<file path="src/rtl/mmio_reg_bank.sv">
// Memory-mapped bank of REGS 32-bit registers with byte-lane writes,
// per-register hardware update ports and a three-state bus responder.
//
// Handshake: the master raises req and holds it together with addr_bus,
// data_in, byte_enable, rd and wr until it sees ack or err. The access is
// captured in the cycle where req && addr_hit is seen in IDLE. Exactly one of
// ack/err is high for the single RESP cycle that follows. The FSM then waits
// in HOLD until req falls, so a held req is never serviced twice.
module mmio_reg_bank #(
  parameter logic [31:0]        START_ADDR  = 32'h0,
  parameter int                 REGS        = 4,
  parameter logic [REGS-1:0]    WRITABLE    = '1,
  parameter logic [REGS*32-1:0] RESET_VALUE = '0
) (
  input  logic                 clk,
  input  logic                 rst,
  input  logic [31:0]          addr_bus,
  input  logic [31:0]          data_in,
  input  logic [3:0]           byte_enable,
  input  logic                 req,
  input  logic                 wr,
  input  logic                 rd,
  output logic                 addr_hit,
  output logic [31:0]          data_out,
  output logic                 ack,
  output logic                 err,
  output logic [REGS*32-1:0]   regs_out,
  input  logic [REGS-1:0]      hw_we,
  input  logic [REGS*32-1:0]   hw_data,
  output logic [REGS-1:0]      wr_strobe,
  output logic [1:0]           fsm_state
);

  localparam int REG_BITS = $clog2(REGS);
  localparam int IDX_W    = (REG_BITS == 0) ? 1 : REG_BITS;

  localparam logic [1:0] ST_IDLE = 2'd0;
  localparam logic [1:0] ST_RESP = 2'd1;
  localparam logic [1:0] ST_HOLD = 2'd2;

  logic [1:0]       state_q;
  logic [31:0]      regs_q [REGS];
  logic [IDX_W-1:0] idx_now;
  logic [IDX_W-1:0] idx_q;
  logic [31:0]      data_q;
  logic [3:0]       be_q;
  logic             rd_q;
  logic             wr_q;
  logic             misalign_q;
  logic             accept;
  logic             in_resp;
  logic             bad;

  assign addr_hit  = (addr_bus[31:REG_BITS+2] == START_ADDR[31:REG_BITS+2]);
  assign accept    = (state_q == ST_IDLE) && req && addr_hit;
  assign fsm_state = state_q;

  // A single-register bank has no index bits in the address.
  generate
    if (REGS == 1) begin : g_idx_single
      assign idx_now = '0;
    end else begin : g_idx_multi
      assign idx_now = addr_bus[REG_BITS+1:2];
    end
  endgenerate

  genvar gi;
  generate
    for (gi = 0; gi < REGS; gi++) begin : g_out
      assign regs_out[gi*32 +: 32] = regs_q[gi];
    end
  endgenerate

  // Access FSM: IDLE -> RESP on accept, RESP -> HOLD, HOLD -> IDLE once req drops.
  always_ff @(posedge clk) begin
    if (rst) begin
      state_q <= ST_IDLE;
    end else begin
      case (state_q)
        ST_IDLE: if (accept) state_q <= ST_RESP;
        ST_RESP: state_q <= ST_HOLD;
        ST_HOLD: if (!req) state_q <= ST_IDLE;
        default: state_q <= ST_IDLE;
      endcase
    end
  end

  // Capture the access attributes in the accepting cycle.
  always_ff @(posedge clk) begin
    if (rst) begin
      idx_q      <= '0;
      data_q     <= '0;
      be_q       <= '0;
      rd_q       <= 1'b0;
      wr_q       <= 1'b0;
      misalign_q <= 1'b0;
    end else if (accept) begin
      idx_q      <= idx_now;
      data_q     <= data_in;
      be_q       <= byte_enable;
      rd_q       <= rd;
      wr_q       <= wr;
      misalign_q <= (addr_bus[1:0] != 2'b00);
    end
  end

  // Response decode; rst masks the RESP cycle so an aborted access never completes.
  always_comb begin
    bad       = (rd_q && wr_q) || (!rd_q && !wr_q) || misalign_q ||
                (wr_q && (be_q == 4'b0000)) || (wr_q && !WRITABLE[idx_q]);
    in_resp   = (state_q == ST_RESP) && !rst;
    ack       = in_resp && !bad;
    err       = in_resp && bad;
    data_out  = (ack && rd_q) ? regs_q[idx_q] : 32'h0;
    wr_strobe = '0;
    if (ack && wr_q) wr_strobe[idx_q] = 1'b1;
  end

  // Register storage: bus data owns its enabled lanes, hw_data fills the rest.
  always_ff @(posedge clk) begin
    if (rst) begin
      for (int i = 0; i < REGS; i++) regs_q[i] <= RESET_VALUE[i*32 +: 32];
    end else begin
      for (int i = 0; i < REGS; i++) begin
        for (int k = 0; k < 4; k++) begin
          if (wr_strobe[i] && be_q[k]) begin
            regs_q[i][k*8 +: 8] <= data_q[k*8 +: 8];
          end else if (hw_we[i]) begin
            regs_q[i][k*8 +: 8] <= hw_data[i*32 + k*8 +: 8];
          end
        end
      end
    end
  end

endmodule

</file>
<file path="config.mk">
export PLATFORM = ihp-sg13g2
export DESIGN_NAME = mmio_reg_bank
export DESIGN_NICKNAME = d
export VERILOG_FILES = /design/src/rtl/mmio_reg_bank.sv
export SDC_FILE = /design/constraint.sdc
export NUM_CORES = 1
export LEC_CHECK = 0
export BUFFER_PORTS_ARGS = -buffer_cell sg13g2_buf_2
export CORE_UTILIZATION = 34
export DETAILED_ROUTE_END_ITERATION = 10
export HOLD_SLACK_MARGIN = 0.02
export PLACE_DENSITY_LB_ADDON = 0.15
export SLEW_MARGIN = 40
export SYNTH_ARGS = -nofsm -noshare
export SYNTH_HDL_FRONTEND = slang
export SYNTH_SLANG_ARGS = --single-unit
export TNS_END_PERCENT = 100
</file>
<file path="constraint.sdc">
create_clock -name clk -period 1.5 [get_ports clk]
set_input_delay 0.225 -clock clk [delete_from_list [all_inputs] [get_ports clk]]
set_output_delay 0.225 -clock clk [all_outputs]
set_load 0.01 [all_outputs]
</file>
# After elaboration in Yosys (flattened, before gate mapping)
# Memories as Yosys holds them, arrays and structs flattened. A register that Yosys moved wholly into a read port is not among the register bits.
# Index checks and enable logic that the tools add are counted.
op_classes:
  n_lt_le_gt_ge: 2
  eq_ne: 4
  mux: 145
  bitwise_logic: 32
  reduce_logical: 42
ops:
  columns: ["op", "count"]
  rows:
  - ["2-to-1 mux 8 bit", 32]
  - ["2-to-1 mux 1 bit", 104]
  - ["2-to-1 mux 32 bit", 1]
  - ["bitwise OR 1 bit", 32]
  - ["logical AND 1 bit", 28]
  - ["logical NOT 28 bit", 1]
  - ["2-to-1 mux 2 bit", 4]
  - ["one-hot mux 2 bit (3 select lines)", 1]
  - ["logical NOT 1 bit", 5]
  - ["logical NOT 4 bit", 1]
  - ["logical OR 1 bit", 4]
  - ["2-to-1 mux 4 bit", 1]
  - ["!= test 2 bit, second input constant", 2]
  - ["< comparator 2 x 3 -> 1 bit, second input constant", 1]
  - ["binary-select mux 1 bit (select 2 bit)", 1]
  - ["demux 1 bit (select 2 bit)", 1]
  - ["== test 2 x 1 -> 1 bit, second input constant", 1]
  - ["== test 2 bit, second input constant", 1]
  - ["greater-or-equal comparator 2 x 1 -> 1 bit, second input constant", 1]
  - ["logical NOT 2 bit", 1]
  - ["AND reduction 2 bit", 1]
  - ["nonzero test 2 bit", 1]
totals:
  reg_bits: 43
  ram_bits: 128
  input_bits: 205
  elab_cells: 233
  mem_count: 1
mem_list:
  columns: ["memory", "depth", "word_bits", "rd", "rd_ports_with_merged_regs", "write_ports", "line_no", "source"]
  rows:
  - ["regs_q", 4, 32, 5, 1, 4, "42", "logic [31:0] regs_q [REGS];"]

# Logic depth before layout (Yosys ltp)
# Gate-level depths: netlist of run 1.
depth:
  word_depth: 16
  ltp_mapped: 7
  depth_no_buf: 4

# Worst setup path before layout of run 1
# Ideal clock, no wire load.
synth_timing:
  kind: "input -> register"
  from: "in addr_bus[5]"
  to: "reg (tool-made name)"
  setup_ps: 123
  arrival_ps: 1076
  path_slack_ps: 301
  cell_stages: 6
  path_buffers: 2
  cell_sequence: "nor4_2 nand4_1 nor4_2 buf_8 buf_16 mux2_1"
synth_rtl:
  columns: ["element", "line_no", "source"]
  rows:
  - ["start: declaration", "17", "input logic [31:0] addr_bus,"]

# Final worst setup path of run 1
layout_timing:
  from: "reg state_q[1] (netlist: fsm_state[1])"
  to: "out data_out[27]"
layout_between:
  elab_chain_len: 5
layout_rtl:
  columns: ["element", "line_no", "source"]
  rows:
  - ["start: declaration", "41", "logic [1:0] state_q;"]
  - ["start signal: assignment", "77", "state_q <= ST_IDLE;"]
  - ["start signal: assignment", "80", "ST_IDLE: if (accept) state_q <= ST_RESP;"]
  - ["start signal: assignment", "81", "ST_RESP: state_q <= ST_HOLD;"]
  - ["== test 2 x 1 -> 1 bit", "111", "in_resp = (state_q == ST_RESP) && !rst;"]
  - ["logical AND 1 bit", "111", null]
  - ["logical AND 1 bit", "112", "ack = in_resp && !bad;"]
  - ["logical AND 1 bit", "114", "data_out = (ack && rd_q) ? regs_q[idx_q] : 32'h0;"]
  - ["2-to-1 mux 32 bit", "114", null]
  - ["end: declaration", "24", "output logic [31:0] data_out,"]
# No other way between the ends.

==> results of run 1 <==
-- synth_stat cells, drive strengths merged, types with 4 or more instances --
master / number / share of area
a21oi: 129 / 0.062
and2: 33 / 0.016
buf: 95 / 0.056
dfrbpq: 173 / 0.45
mux2: 169 / 0.16
mux4: 32 / 0.065
nand2: 132 / 0.051
nand2b: 134 / 0.065
nand3b: 4 / 0.0027
nor2: 18 / 0.0070
nor2b: 85 / 0.041
nor3: 8 / 0.0054
nor4: 8 / 0.0075
or4: 5 / 0.0039
-- power groups by stage --
stage / registers (mW) / clock network (mW) / logic [mW]
5_1_grt: 6.57 / 5.08 / 1.04
3_5_place_dp: 6.61 / 0 / 0.943
4_1_cts: 6.55 / 4.86 / 0.947
6_report: 6.55 / 4.79 / 0.945
2_1_floorplan: 6.60 / 0 / 0.444
3_3_place_gp: 6.61 / 0 / 0.940
-- worst max path at each step --
| stage | startpoint | to | slack [ns] | cells past startpoint |
|---|---|---|---|---|
| finish | fsm_state[1] | data_out[27] | -0.06 | 7 |
| global placement | rst | data_out[11] | 0.03 | 7 |
| CTS | fsm_state[1] | data_out[27] | -0.12 | 7 |
| global route | fsm_state[1] | data_out[11] | -0.15 | 7 |
| detailed placement | rst | data_out[14] | 0.02 | 7 |
| floorplan | addr_bus[5] | register | 0.30 | 6 |
-- what timing repair did --
action / 4_1_cts / 5_1_grt
endpoints found under the setup margin: 37 / 36
resized for setup: 32 / 2
cloned: 0 / 0
hold buffers: 0 / 0
setup buffers: 3 / 1
pin swaps: 2 / 2
-- sequential cells by signal (all words and copies together), names as in the netlist, named ones only --
signal and count:
rd_q 1, data_q 32, misalign_q 1, regs_q 128
idx_q 2, wr_q 1, be_q 4, fsm_state 2
-- area by class of cell --
| cell class | instances | area, um^2 |
|---|---|---|
| timing repair buffer | 516 | 4880 |
| tie | 173 | 1260 |
| clock inverter | 13 | 70.8 |
| clock buffer | 49 | 1500 |
| fill | 3283 | 28600 |
| multi-input combinational | 759 | 9260 |
| sequential | 173 | 8480 |
-- layer usage --
layer / vias up / part of all wire / track usage
Metal1: 4795 / - / -
Metal2: 4081 / 0.51 / 0.219
Metal3: 66 / 0.48 / 0.164
Metal4: 2 / 0.010 / 0
Metal5: - / 0.00011 / 0
-- worst max-delay path: stages (launching register included) --
cell      delay (ns)
dfrbpq_2        0.18
nand2b_2        0.11
nor3_2          0.08
nor2b_2         0.19
buf_8           0.13
buf_16          0.08
and2_1          0.09
buf_2           0.09
-- cells by family (layout without fill, tap and decap cells) --
kind of cell,Yosys count,in the layout
muxes,201,201
AOI/OAI and AO/OA,130,130
other,1,173
and+or+nand+nor,428,428
DFF,173,173
buffers and inverters,95,578
-- through the flow --
step / hold WS, ns / cells
2_1_floorplan: 0.318 / 1200
3_3_place_gp: 0.319 / 1617
3_5_place_dp: 0.329 / 1617
4_1_cts: 0.0764 / 1682
5_1_grt: 0.0784 / 1683
6_report: 0.111 / 1683
==> key figures, run 1 <==
Cells and area
  – Final instance area: 25400 um^2
  – Area added between synthesis and finish: 35.7%
  – Diode count: 0
  – Utilization of the core after routing: 0.471
  – Count of nets after finishing: 1877
  – Most common cell after layout, fill and taps aside: buf_2
  – Fraction of layout cells with a size suffix above 1: 0.293
  – Most frequent cells in the layout: buf_2 (399), tiehi (173), dfrbpq_1 (170), mux2_1 (167), nand2b_1 (133)

Power
  – Seq pwr share: 0.533
  – Clk network pwr share: 0.390
  – Power density of the placed cells: 483 nW/um^2
  – Combinational share of power: 0.077
  – Pleak: 1930 nW
  – Net switching power: 2.15 mW
  – Sw Ratio: 0.175
  – Maximum vdd drop: 11.4 mV
  – Internal Pwr Total: 10.1 mW
  – Post-layout total power: 12.3 mW

STA
  – Setup violators final: 32
  – RSZ-0062 raised after global routing: yes
  – Worst-Margin Slew: 0.220 ns
  – Number of max-slew violations in the final report: 0
  – Worst path setup slack after routing: -0.0590 ns
  – Number of failing hold endpoints at the final stage: 0
  – Share of the clock period used by the worst path after layout: 1.04
  – Max-fanout violation count: 1
  – Clock skew: 0.00584 ns
  – Slew HR: 0.912
  – Final critical path time including I/O delays and setup: 1.56 ns
  – Total negative slack for setup checks: -1.14 ns
  – Highest Clock Rate: 641 MHz

Synth
  – Flip-flop and latch count after synthesis: 173
  – Mean area per synthesized cell: 18.2 um^2
  – Synth warnings: 1
  – Count of cell types in the netlist: 24
  – Number of instances in the synthesized netlist: 1028
  – Top_reg_cell synth: dfrbpq_1
  – Sequential element share of the synthesized area: 0.452
  – Synthesized-area fraction occupied by and/or/nand/nor cells: 0.200
  – Xor and xnor area share after synthesis: 0
  – Netlist Area Pre-Place: 18700 um^2
  – Main combinational cell family by area after synthesis: multiplexers
  – Share of cell area taken by muxes after synthesis: 0.229
  – Compound-cell area share of the yosys netlist: 0.0629

Worst hold path
  – Hold wc startpoint: data_in[6]
  – Worst hold-check path type: input pin to register
  – Worst hold path endpoint: data_q[6]
  – Worst hold path stage count: 3

Floorplanning
  – Initial core utilization: 0.347
  – Number of tap instances: 0
  – Die footprint: 72800 um^2
  – Placeable Area: 54000 um^2
  – Boundary Pins: 374
  – Row count: 61
  – Die Width: 270 um
  – Height of the chip: 270 um

Critical path
  – Crit Path Max Fanout: 8
  – Endpoint of the worst-slack reg-to-reg timing path: regs_q[0][11]
  – Startpoint of the worst register-to-register path: fsm_state[1]
  – Worst Path Required: 1.27 ns
  – Crit. End Element: output port
  – Startpoint type of the worst setup path: register
  – Critical path arrival: 1.33 ns
  – Reg2Reg Setup Slack: 0.18 ns
  – Critical path start-end classification: register to output port
  – Worst reg-to-reg path cell count: 6

Routing
  – Vias/cell: 5.31
  – Starting DRC count in detailed routing: 341
  – ANT nets after route: 0
  – Detail Route Metal4 WL: 543 um
  – Via Count: 8944
  – DR pass1 iterations: 4
  – WL per Instance: 31.6 um
  – Final routed DRC violation total: 0
  – Metal3 WL post-DR: 25500 um
  – Metal2 routed wirelength after detailed routing: 27100 um
  – Overall routed net length: 53200 um

GRT
  – Antenna violations before repair: 0
  – GR Overflow Total: 0
  – Vias in the first global route: 9736
  – Global-route wire length before repair: 77100 um
  – Global-route total usage across every layer: 0.0947
  – Largest net degree at the start of global routing: 17

Clocking
  – Clock root buffer: buf_8
  – TritonCTS clock tree: done
  – # H-tree levels: 5
  – Clk sink count: 173
  – Clock Path Buffers: 3
  – Clock latency at the later pin of the worst-skew pair: 0.38 ns
  – Number of clock buffers inserted by TritonCTS: 49
  – Clock-pin slew reported for the worst setup and hold paths after clock tree synthesis: 0.03 ns

Placement
  – HPWL Detailed: 43100 um
  – Last weighted congestion value of the routability-driven placer: 0.594
  – Number of buffer cells added on primary ports: 373
  – Instance area at placement: 23600 um^2
  – Worst slack at placement: 0.0230 ns

Run status
  – Outcome: finished, violations left
  – Failing checks: max-fanout violations, negative setup slack

Job
  – Total of max-cap violations: 0
Note: power is estimated with default switching activity, not from simulation.
==> run 2: changes to the inputs <==
- clock period: 1.5 -> 1.9 ns (I/O delays scaled with it)
==> key figures, run 2 (synthesis results as in run 1) <==
GRT
  – Vias in the first global route: 9579 (was 9736)
  – GR Overflow Total: 0 (unchanged)
  – Largest net degree at the start of global routing: 17 (unchanged)
  – Antenna violations before repair: 0 (unchanged)
  – Global-route wire length before repair: 77000 um (was 77100 um)
  – Global-route total usage across every layer: 0.0946 (was 0.0947)

Routing
  – Detail Route Metal4 WL: 732 um (was 543 um)
  – Metal3 WL post-DR: 25800 um (was 25500 um)
  – Via Count: 8843 (was 8944)
  – Vias/cell: 5.32 (was 5.31)
  – ANT nets after route: 0 (unchanged)
  – Starting DRC count in detailed routing: 353 (was 341)
  – Metal2 routed wirelength after detailed routing: 27200 um (was 27100 um)
  – Overall routed net length: 53700 um (was 53200 um)
  – DR pass1 iterations: 4 (unchanged)
  – Top layer used by detailed routing: Metal4 (was Metal5)
  – Final routed DRC violation total: 0 (unchanged)
  – WL per Instance: 32.3 um (was 31.6 um)

Placement
  – Last weighted congestion value of the routability-driven placer: 0.594 (about the same)
  – Worst slack at placement: 0.289 ns (was 0.0230 ns)
  – Instance area at placement: 23400 um^2 (was 23600 um^2)
  – Number of buffer cells added on primary ports: 373 (unchanged)
  – Cell count after placement: 1599 (was 1617)
  – HPWL Detailed: 43200 um (was 43100 um)

Floorplanning
  – Boundary Pins: 374 (unchanged)
  – Number of tap instances: 0 (unchanged)
  – Row count: 61 (unchanged)
  – Initial core utilization: 0.347 (unchanged)
  – Height of the chip: 270 um (unchanged)
  – Die Width: 270 um (unchanged)
  – Placeable Area: 54000 um^2 (unchanged)
  – Die footprint: 72800 um^2 (unchanged)

Clocking
  – Clock-pin slew reported for the worst setup and hold paths after clock tree synthesis: 0.03 ns (about the same)
  – Clk sink count: 173 (unchanged)
  – TritonCTS clock tree: done (unchanged)
  – Setup Fix Bufs, Post-CTS: 0 (was 3)
  – Clock Path Buffers: 3 (unchanged)
  – Clock latency at the later pin of the worst-skew pair: 0.37 ns (was 0.38 ns)
  – Clock root buffer: buf_8 (unchanged)
  – Number of clock buffers inserted by TritonCTS: 49 (unchanged)
  – # H-tree levels: 5 (unchanged)

Cells and area
  – Max reg flops: 128 (unchanged)
  – Final instance area: 25000 um^2 (was 25400 um^2)
  – Diode count: 0 (unchanged)
  – Top Registers: regs_q: 128 flops, data_q: 32 flops, be_q: 4 flops (unchanged)
  – Most common cell after layout, fill and taps aside: buf_2 (unchanged)
  – Area added between synthesis and finish: 33.2% (was 35.7%)
  – Filler cell count: 3311 (was 3283)
  – Most frequent cells in the layout: buf_2 (396), tiehi (173), dfrbpq_1 (172), mux2_1 (167), nand2b_1 (134) (was buf_2 (399), tiehi (173), dfrbpq_1 (170), mux2_1 (167), nand2b_1 (133))
  – Count of nets after finishing: 1855 (was 1877)
  – Filler-free cell count of the finished design: 1661 (was 1683)
  – Fraction of layout cells with a size suffix above 1: 0.282 (was 0.293)
  – Register containing the most flip-flops in the final layout: regs_q (unchanged)

Run status
  – Outcome: finished, violations left (unchanged)
  – Failing checks: max-fanout violations (was max-fanout violations, negative setup slack)

STA
  – Number of failing hold endpoints at the final stage: 0 (unchanged)
  – Slew HR: 0.862 (was 0.912)
  – Worst-Margin Slew: 0.345 ns (was 0.220 ns)
  – Highest Clock Rate: 561 MHz
  – Final critical path time including I/O delays and setup: 1.78 ns
  – Worst hold slack across all endpoints: 0.173 ns (was 0.111 ns)
  – Share of the clock period used by the worst path after layout: 0.938
  – Worst path setup slack after routing: 0.118 ns (was -0.0590 ns)
  – Max-fanout violation count: 1 (unchanged)
  – Number of max-slew violations in the final report: 0 (unchanged)
  – RSZ-0062 raised after global routing: no (was yes)
  – Clock skew: 0.00588 ns (was 0.00584 ns)
  – Setup violators final: 0 (was 32)
  – Total negative slack for setup checks: 0 ns (was -1.14 ns)

Worst hold path
  – Worst hold path stage count: 3 (unchanged)
  – Hold wc startpoint: data_in[30] (was data_in[6])
  – Worst hold path endpoint: data_q[30] (was data_q[6])
  – Worst hold-check path type: input pin to register (unchanged)

Power
  – Combinational share of power: 0.076 (was 0.077)
  – Clk network pwr share: 0.390 (about the same)
  – Power density of the placed cells: 388 nW/um^2 (was 483 nW/um^2)
  – Net switching power: 1.69 mW (was 2.15 mW)
  – Maximum vdd drop: 10.3 mV (was 11.4 mV)
  – Sw Ratio: 0.174 (was 0.175)
  – Seq pwr share: 0.534 (was 0.533)
  – Pleak: 1950 nW (was 1930 nW)
  – Internal Pwr Total: 8.00 mW (was 10.1 mW)

Critical path
  – Worst reg-to-reg path cell count: 6 (unchanged)
  – Critical path's most frequent cell: buf_8
  – Worst Path Required: 1.62 ns (was 1.27 ns)
  – Critical path arrival: 1.50 ns (was 1.33 ns)
  – Critical path cell sequence: buf_8 -> buf_8 -> mux4_1 -> and2_1 -> buf_2 (was nand2b_2 -> nor3_2 -> nor2b_2 -> buf_8 -> buf_16 -> and2_1 -> buf_2)
  – Startpoint of the worst register-to-register path: fsm_state[1] (unchanged)
  – Crit Path Max Fanout: 8 (unchanged)
  – Slowest cell delay on critical path: 0.39 ns (was 0.19 ns)
  – Critical path start-end classification: register to output port (unchanged)
  – Reg2Reg Setup Slack: 0.45 ns (was 0.18 ns)
  – Startpoint type of the worst setup path: register (unchanged)
  – Crit. End Element: output port (unchanged)
  – Endpoint of the worst-slack reg-to-reg timing path: regs_q[2][12] (was regs_q[0][11])
  – Crit-path slowest cell: dfrbpq_1 (was nor2b_2)

Job
  – Total of max-cap violations: 0 (unchanged)
[run 2: cell types whose count changed in the layout (fill, tap and decap cells not counted), moves of 2 or more]
cell,change
buf_1,-6
buf_16,-4
buf_2,-3
buf_4,-2
buf_8,-7
dfrbpq_1,+2
dfrbpq_2,-2
[run 2: area by class of cell]
type,instances,area [um^2],share of cell area
clock inverters,13,70.8,0.00283
flip-flops and latches,173,8480,0.340
tie cells,173,1260,0.0503
clock buffers,49,1500,0.0603
repair buffers,494,4430,0.177
multi-input cells,759,9230,0.370
[run 2: power by group through the flow]
stage / Clock, mW / Combinational [mW] / Sequential (mW)
2_1_floorplan: 0 / 0.350 / 5.21
3_3_place_gp: 0 / 0.732 / 5.22
3_5_place_dp: 0 / 0.736 / 5.22
4_1_cts: 3.84 / 0.739 / 5.18
5_1_grt: 4.00 / 0.812 / 5.19
6_report: 3.78 / 0.739 / 5.17
[run 2: worst max-delay path by stage]
stage                             from            end  slack [ns]  cells past startpoint
after floorplan            addr_bus[5]       register        0.64                      6
after global placement     addr_bus[5]       idx_q[1]        0.29                      7
after detailed placement           rst  regs_q[2][11]        0.29                      8
after CTS                 fsm_state[1]   data_out[11]       0.008                      7
after global routing          register   data_out[29]       0.008                      5
final                         register   data_out[26]        0.12                      5
[run 2: critical path: cells and delay by family, from the launching register on]
family	cells	cell delay, ns
buffers and inverters	3	0.40
flip-flops	1	0.39
multiplexers	1	0.24
AND/OR/NAND/NOR	1	0.08
[run 2: what timing repair did]
item,4_1_cts,5_1_grt
hold endpoints to repair,0,0
hold buffers,0,0
resized for setup,0,5
endpoints found under the setup margin,0,27
[run 2: through the flow]
stage	utilization	total power, mW
3_3_place_gp	0.433	5.95
5_1_grt	0.462	9.99
2_1_floorplan	-	5.56
6_report	0.462	9.69
3_5_place_dp	0.433	5.95
4_1_cts	0.462	9.75
[run 2: metal layers]
| metal | up-vias | track usage |
|---|---|---|
| Metal2 | 4027 | 0.219 |
| Metal4 | 0 | 0 |
| Metal3 | 78 | 0.164 |
| Metal5 | - | 0 |
| Metal1 | 4738 | - |
==> run 3: changes to the inputs <==
- CELL_PAD_IN_SITES_DETAIL_PLACEMENT: default -> 1
- CELL_PAD_IN_SITES_GLOBAL_PLACEMENT: default -> 2
- CORE_MARGIN: default -> 24
- MAX_ROUTING_LAYER: default -> Metal4
==> key figures, run 3 (synthesis results as in run 1) <==
Clocking
  – TritonCTS clock tree: done (unchanged)
  – Number of clock buffers inserted by TritonCTS: 49 (unchanged)
  – # H-tree levels: 5 (unchanged)
  – Clk sink count: 173 (unchanged)
  – Clock latency at the later pin of the worst-skew pair: 0.38 ns (was 0.37 ns)
  – Clock Path Buffers: 3 (unchanged)
  – Clock root buffer: buf_8 (unchanged)
  – Clock-pin slew reported for the worst setup and hold paths after clock tree synthesis: 0.03 ns (about the same)

Cells and area
  – Filler cell count: 3750 (was 3311)
  – Fraction of layout cells with a size suffix above 1: 0.275 (was 0.282)
  – Max reg flops: 128 (unchanged)
  – Top Registers: regs_q: 128 flops, data_q: 32 flops, be_q: 4 flops (unchanged)
  – Area added between synthesis and finish: 33.1% (was 33.2%)
  – Register containing the most flip-flops in the final layout: regs_q (unchanged)
  – Most common cell after layout, fill and taps aside: buf_2 (unchanged)
  – Diode count: 0 (unchanged)
  – Most frequent cells in the layout: buf_2 (392), tiehi (173), dfrbpq_1 (171), mux2_1 (167), nand2b_1 (134) (was buf_2 (396), tiehi (173), dfrbpq_1 (172), mux2_1 (167), nand2b_1 (134))
  – Count of nets after finishing: 1865 (was 1855)

Power
  – Internal Pwr Total: 8.00 mW (about the same)
  – Power density of the placed cells: 390 nW/um^2 (was 388 nW/um^2)
  – Net switching power: 1.73 mW (was 1.69 mW)
  – Clk network pwr share: 0.391 (was 0.390)
  – Sw Ratio: 0.177 (was 0.174)
  – Seq pwr share: 0.532 (was 0.534)
  – Post-layout total power: 9.73 mW (was 9.69 mW)
  – Combinational share of power: 0.077 (was 0.076)
  – Maximum vdd drop: 16.0 mV (was 10.3 mV)
  – Pleak: 1820 nW (was 1950 nW)

Placement
  – HPWL Detailed: 49900 um (was 43200 um)
  – Number of buffer cells added on primary ports: 373 (unchanged)
  – Last weighted congestion value of the routability-driven placer: 0.744 (was 0.594)

Critical path
  – Worst reg-to-reg path cell count: 6 (unchanged)
  – Beginning of the critical path: fsm_state[1]
  – Critical path arrival: 1.44 ns (was 1.50 ns)
  – Endpoint of the worst-slack reg-to-reg timing path: regs_q[3][24] (was regs_q[2][12])
  – Crit-path slowest cell: dfrbpq_1 (unchanged)
  – Startpoint of the worst register-to-register path: fsm_state[1] (unchanged)
  – Critical path start-end classification: register to output port (unchanged)
  – Critical path cell sequence: nand2b_1 -> nor3_2 -> nor2b_1 -> buf_4 -> buf_2 -> and2_1 -> buf_2 (was buf_8 -> buf_8 -> mux4_1 -> and2_1 -> buf_2)
  – Slowest cell delay on critical path: 0.19 ns (was 0.39 ns)
  – Reg2Reg Setup Slack: 0.44 ns (was 0.45 ns)
  – Critical path's most frequent cell: buf_2 (was buf_8)
  – Crit. End Element: output port (unchanged)
  – Crit Path Max Fanout: 8 (unchanged)
  – Cell family with the largest share of critical-path delay: simple AND/OR/NAND/NOR gates (was buffers and inverters)
  – Combined buffer and inverter count along the critical path: 3 (unchanged)
  – Worst Path Required: 1.62 ns (about the same)
  – Startpoint type of the worst setup path: register (unchanged)

STA
  – Number of max-slew violations in the final report: 0 (unchanged)
  – Number of failing hold endpoints at the final stage: 0 (unchanged)
  – Max-fanout violation count: 1 (unchanged)
  – Final critical path time including I/O delays and setup: 1.72 ns (was 1.78 ns)
  – Share of the clock period used by the worst path after layout: 0.907 (was 0.938)
  – Setup violators final: 0 (unchanged)
  – Total negative slack for setup checks: 0 ns (unchanged)
  – Clock skew: 0.00801 ns (was 0.00588 ns)
  – Slew HR: 0.868 (was 0.862)
  – RSZ-0062 raised after global routing: no (unchanged)
  – Worst-Margin Slew: 0.331 ns (was 0.345 ns)
  – Highest Clock Rate: 580 MHz (was 561 MHz)

Floorplanning
  – Die Width: 283 um (was 270 um)
  – Die footprint: 80000 um^2 (was 72800 um^2)
  – Height of the chip: 283 um (was 270 um)
  – Boundary Pins: 374 (unchanged)
  – Row count: 61 (unchanged)
  – Placeable Area: 54100 um^2 (was 54000 um^2)
  – Number of tap instances: 0 (unchanged)
  – Initial core utilization: 0.346 (was 0.347)

Routing
  – Final routed DRC violation total: 0 (unchanged)
  – Via Count: 8888 (was 8843)
  – Overall routed net length: 59800 um (was 53700 um)
  – Starting DRC count in detailed routing: 254 (was 353)
  – DR pass1 iterations: 4 (unchanged)
  – Vias/cell: 5.32 (about the same)
  – ANT nets after route: 0 (unchanged)
  – WL per Instance: 35.8 um (was 32.3 um)

GRT
  – Largest net degree at the start of global routing: 17 (unchanged)
  – Vias in the first global route: 10200 (was 9579)
  – GR Overflow Total: 0 (unchanged)
  – Global-route total usage across every layer: 0.133 (was 0.0946)
  – Antenna violations before repair: 0 (unchanged)
  – Global-route wire length before repair: 84900 um (was 77000 um)

Worst hold path
  – Worst hold path stage count: 3 (unchanged)
  – Hold wc startpoint: wr (was data_in[30])
  – Worst hold path endpoint: wr_q (was data_q[30])
  – Worst hold-check path type: input pin to register (unchanged)

Run status
  – Outcome: finished, violations left (unchanged)
  – Failing checks: max-fanout violations (unchanged)

Job
  – Total of max-cap violations: 0 (unchanged)
run 3: cell types whose count changed in the layout (fill, tap and decap cells not counted):
cell	previous run	this run
dfrbpq_2	1	2
dfrbpq_1	172	171
buf_8	38	35
buf_1	87	108
buf_4	6	2
buf_2	396	392
run 3: per-layer routing:
layer / vias up / wire [um] / global-route usage
Metal1: 4771 / - / -
Metal2: 4067 / 31100 / 0.225
Metal3: 50 / 28400 / 0.166
Metal4: 0 / 308 / 0
Metal5: - / 0 / -
run 3: power groups by stage:
| stage | clock network, mW | logic [mW] | registers (mW) |
|---|---|---|---|
| 2_1_floorplan | 0 | 0.350 | 5.21 |
| 3_3_place_gp | 0 | 0.738 | 5.22 |
| 4_1_cts | 3.86 | 0.751 | 5.17 |
| 5_1_grt | 4.04 | 0.826 | 5.18 |
| 6_report | 3.81 | 0.748 | 5.17 |
| 3_5_place_dp | 0 | 0.748 | 5.22 |
run 3: cell type report:
class                      count  area, um^2  share of cell area
clock buffer                  49        1500              0.0603
multi-input combinational    759        9230               0.370
tie                          173        1260              0.0503
timing repair buffer         504        4420               0.177
clock inverter                13        70.8             0.00284
sequential                   173        8480               0.340
run 3: worst max path at each step:
stage                              end  slack, ns  cells after the start
after global routing      data_out[24]      0.009                      7
after global placement      data_q[28]       0.27                      7
after CTS                 data_out[21]       0.03                      5
after floorplan               register       0.64                      6
final                     data_out[31]       0.18                      7
after detailed placement    data_q[28]       0.24                      7
run 3: timing repair:
| item | 4_1_cts | 5_1_grt |
|---|---|---|
| hold buffers | 0 | 0 |
| setup endpoints to repair | 16 | 7 |
| cloned | 0 | 0 |
| setup buffers | 1 | 0 |
| gates resized for setup | 3 | 3 |
run 3: worst reg2reg max path, stage delays in order (launching register included):
cell and delay, ns:
dfrbpq_1 0.19, nand2b_1 0.12, buf_1 0.13, or4_1 0.27, nor2_1 0.10, buf_1 0.30
mux2_1 0.24
run 3: stage by stage:
step	hold WS (ns)	util	std cells	instance area [um^2]	worst slack (ns)
floorplan	0.318	-	1200	20000	0.641
global placement	0.313	0.431	1608	23400	0.265
detailed placement	0.323	0.431	1608	23400	0.237
CTS	0.146	0.461	1671	24900	0.0300
global route	0.146	0.461	1671	25000	0.00868
finish	0.178	0.461	1671	25000	0.177
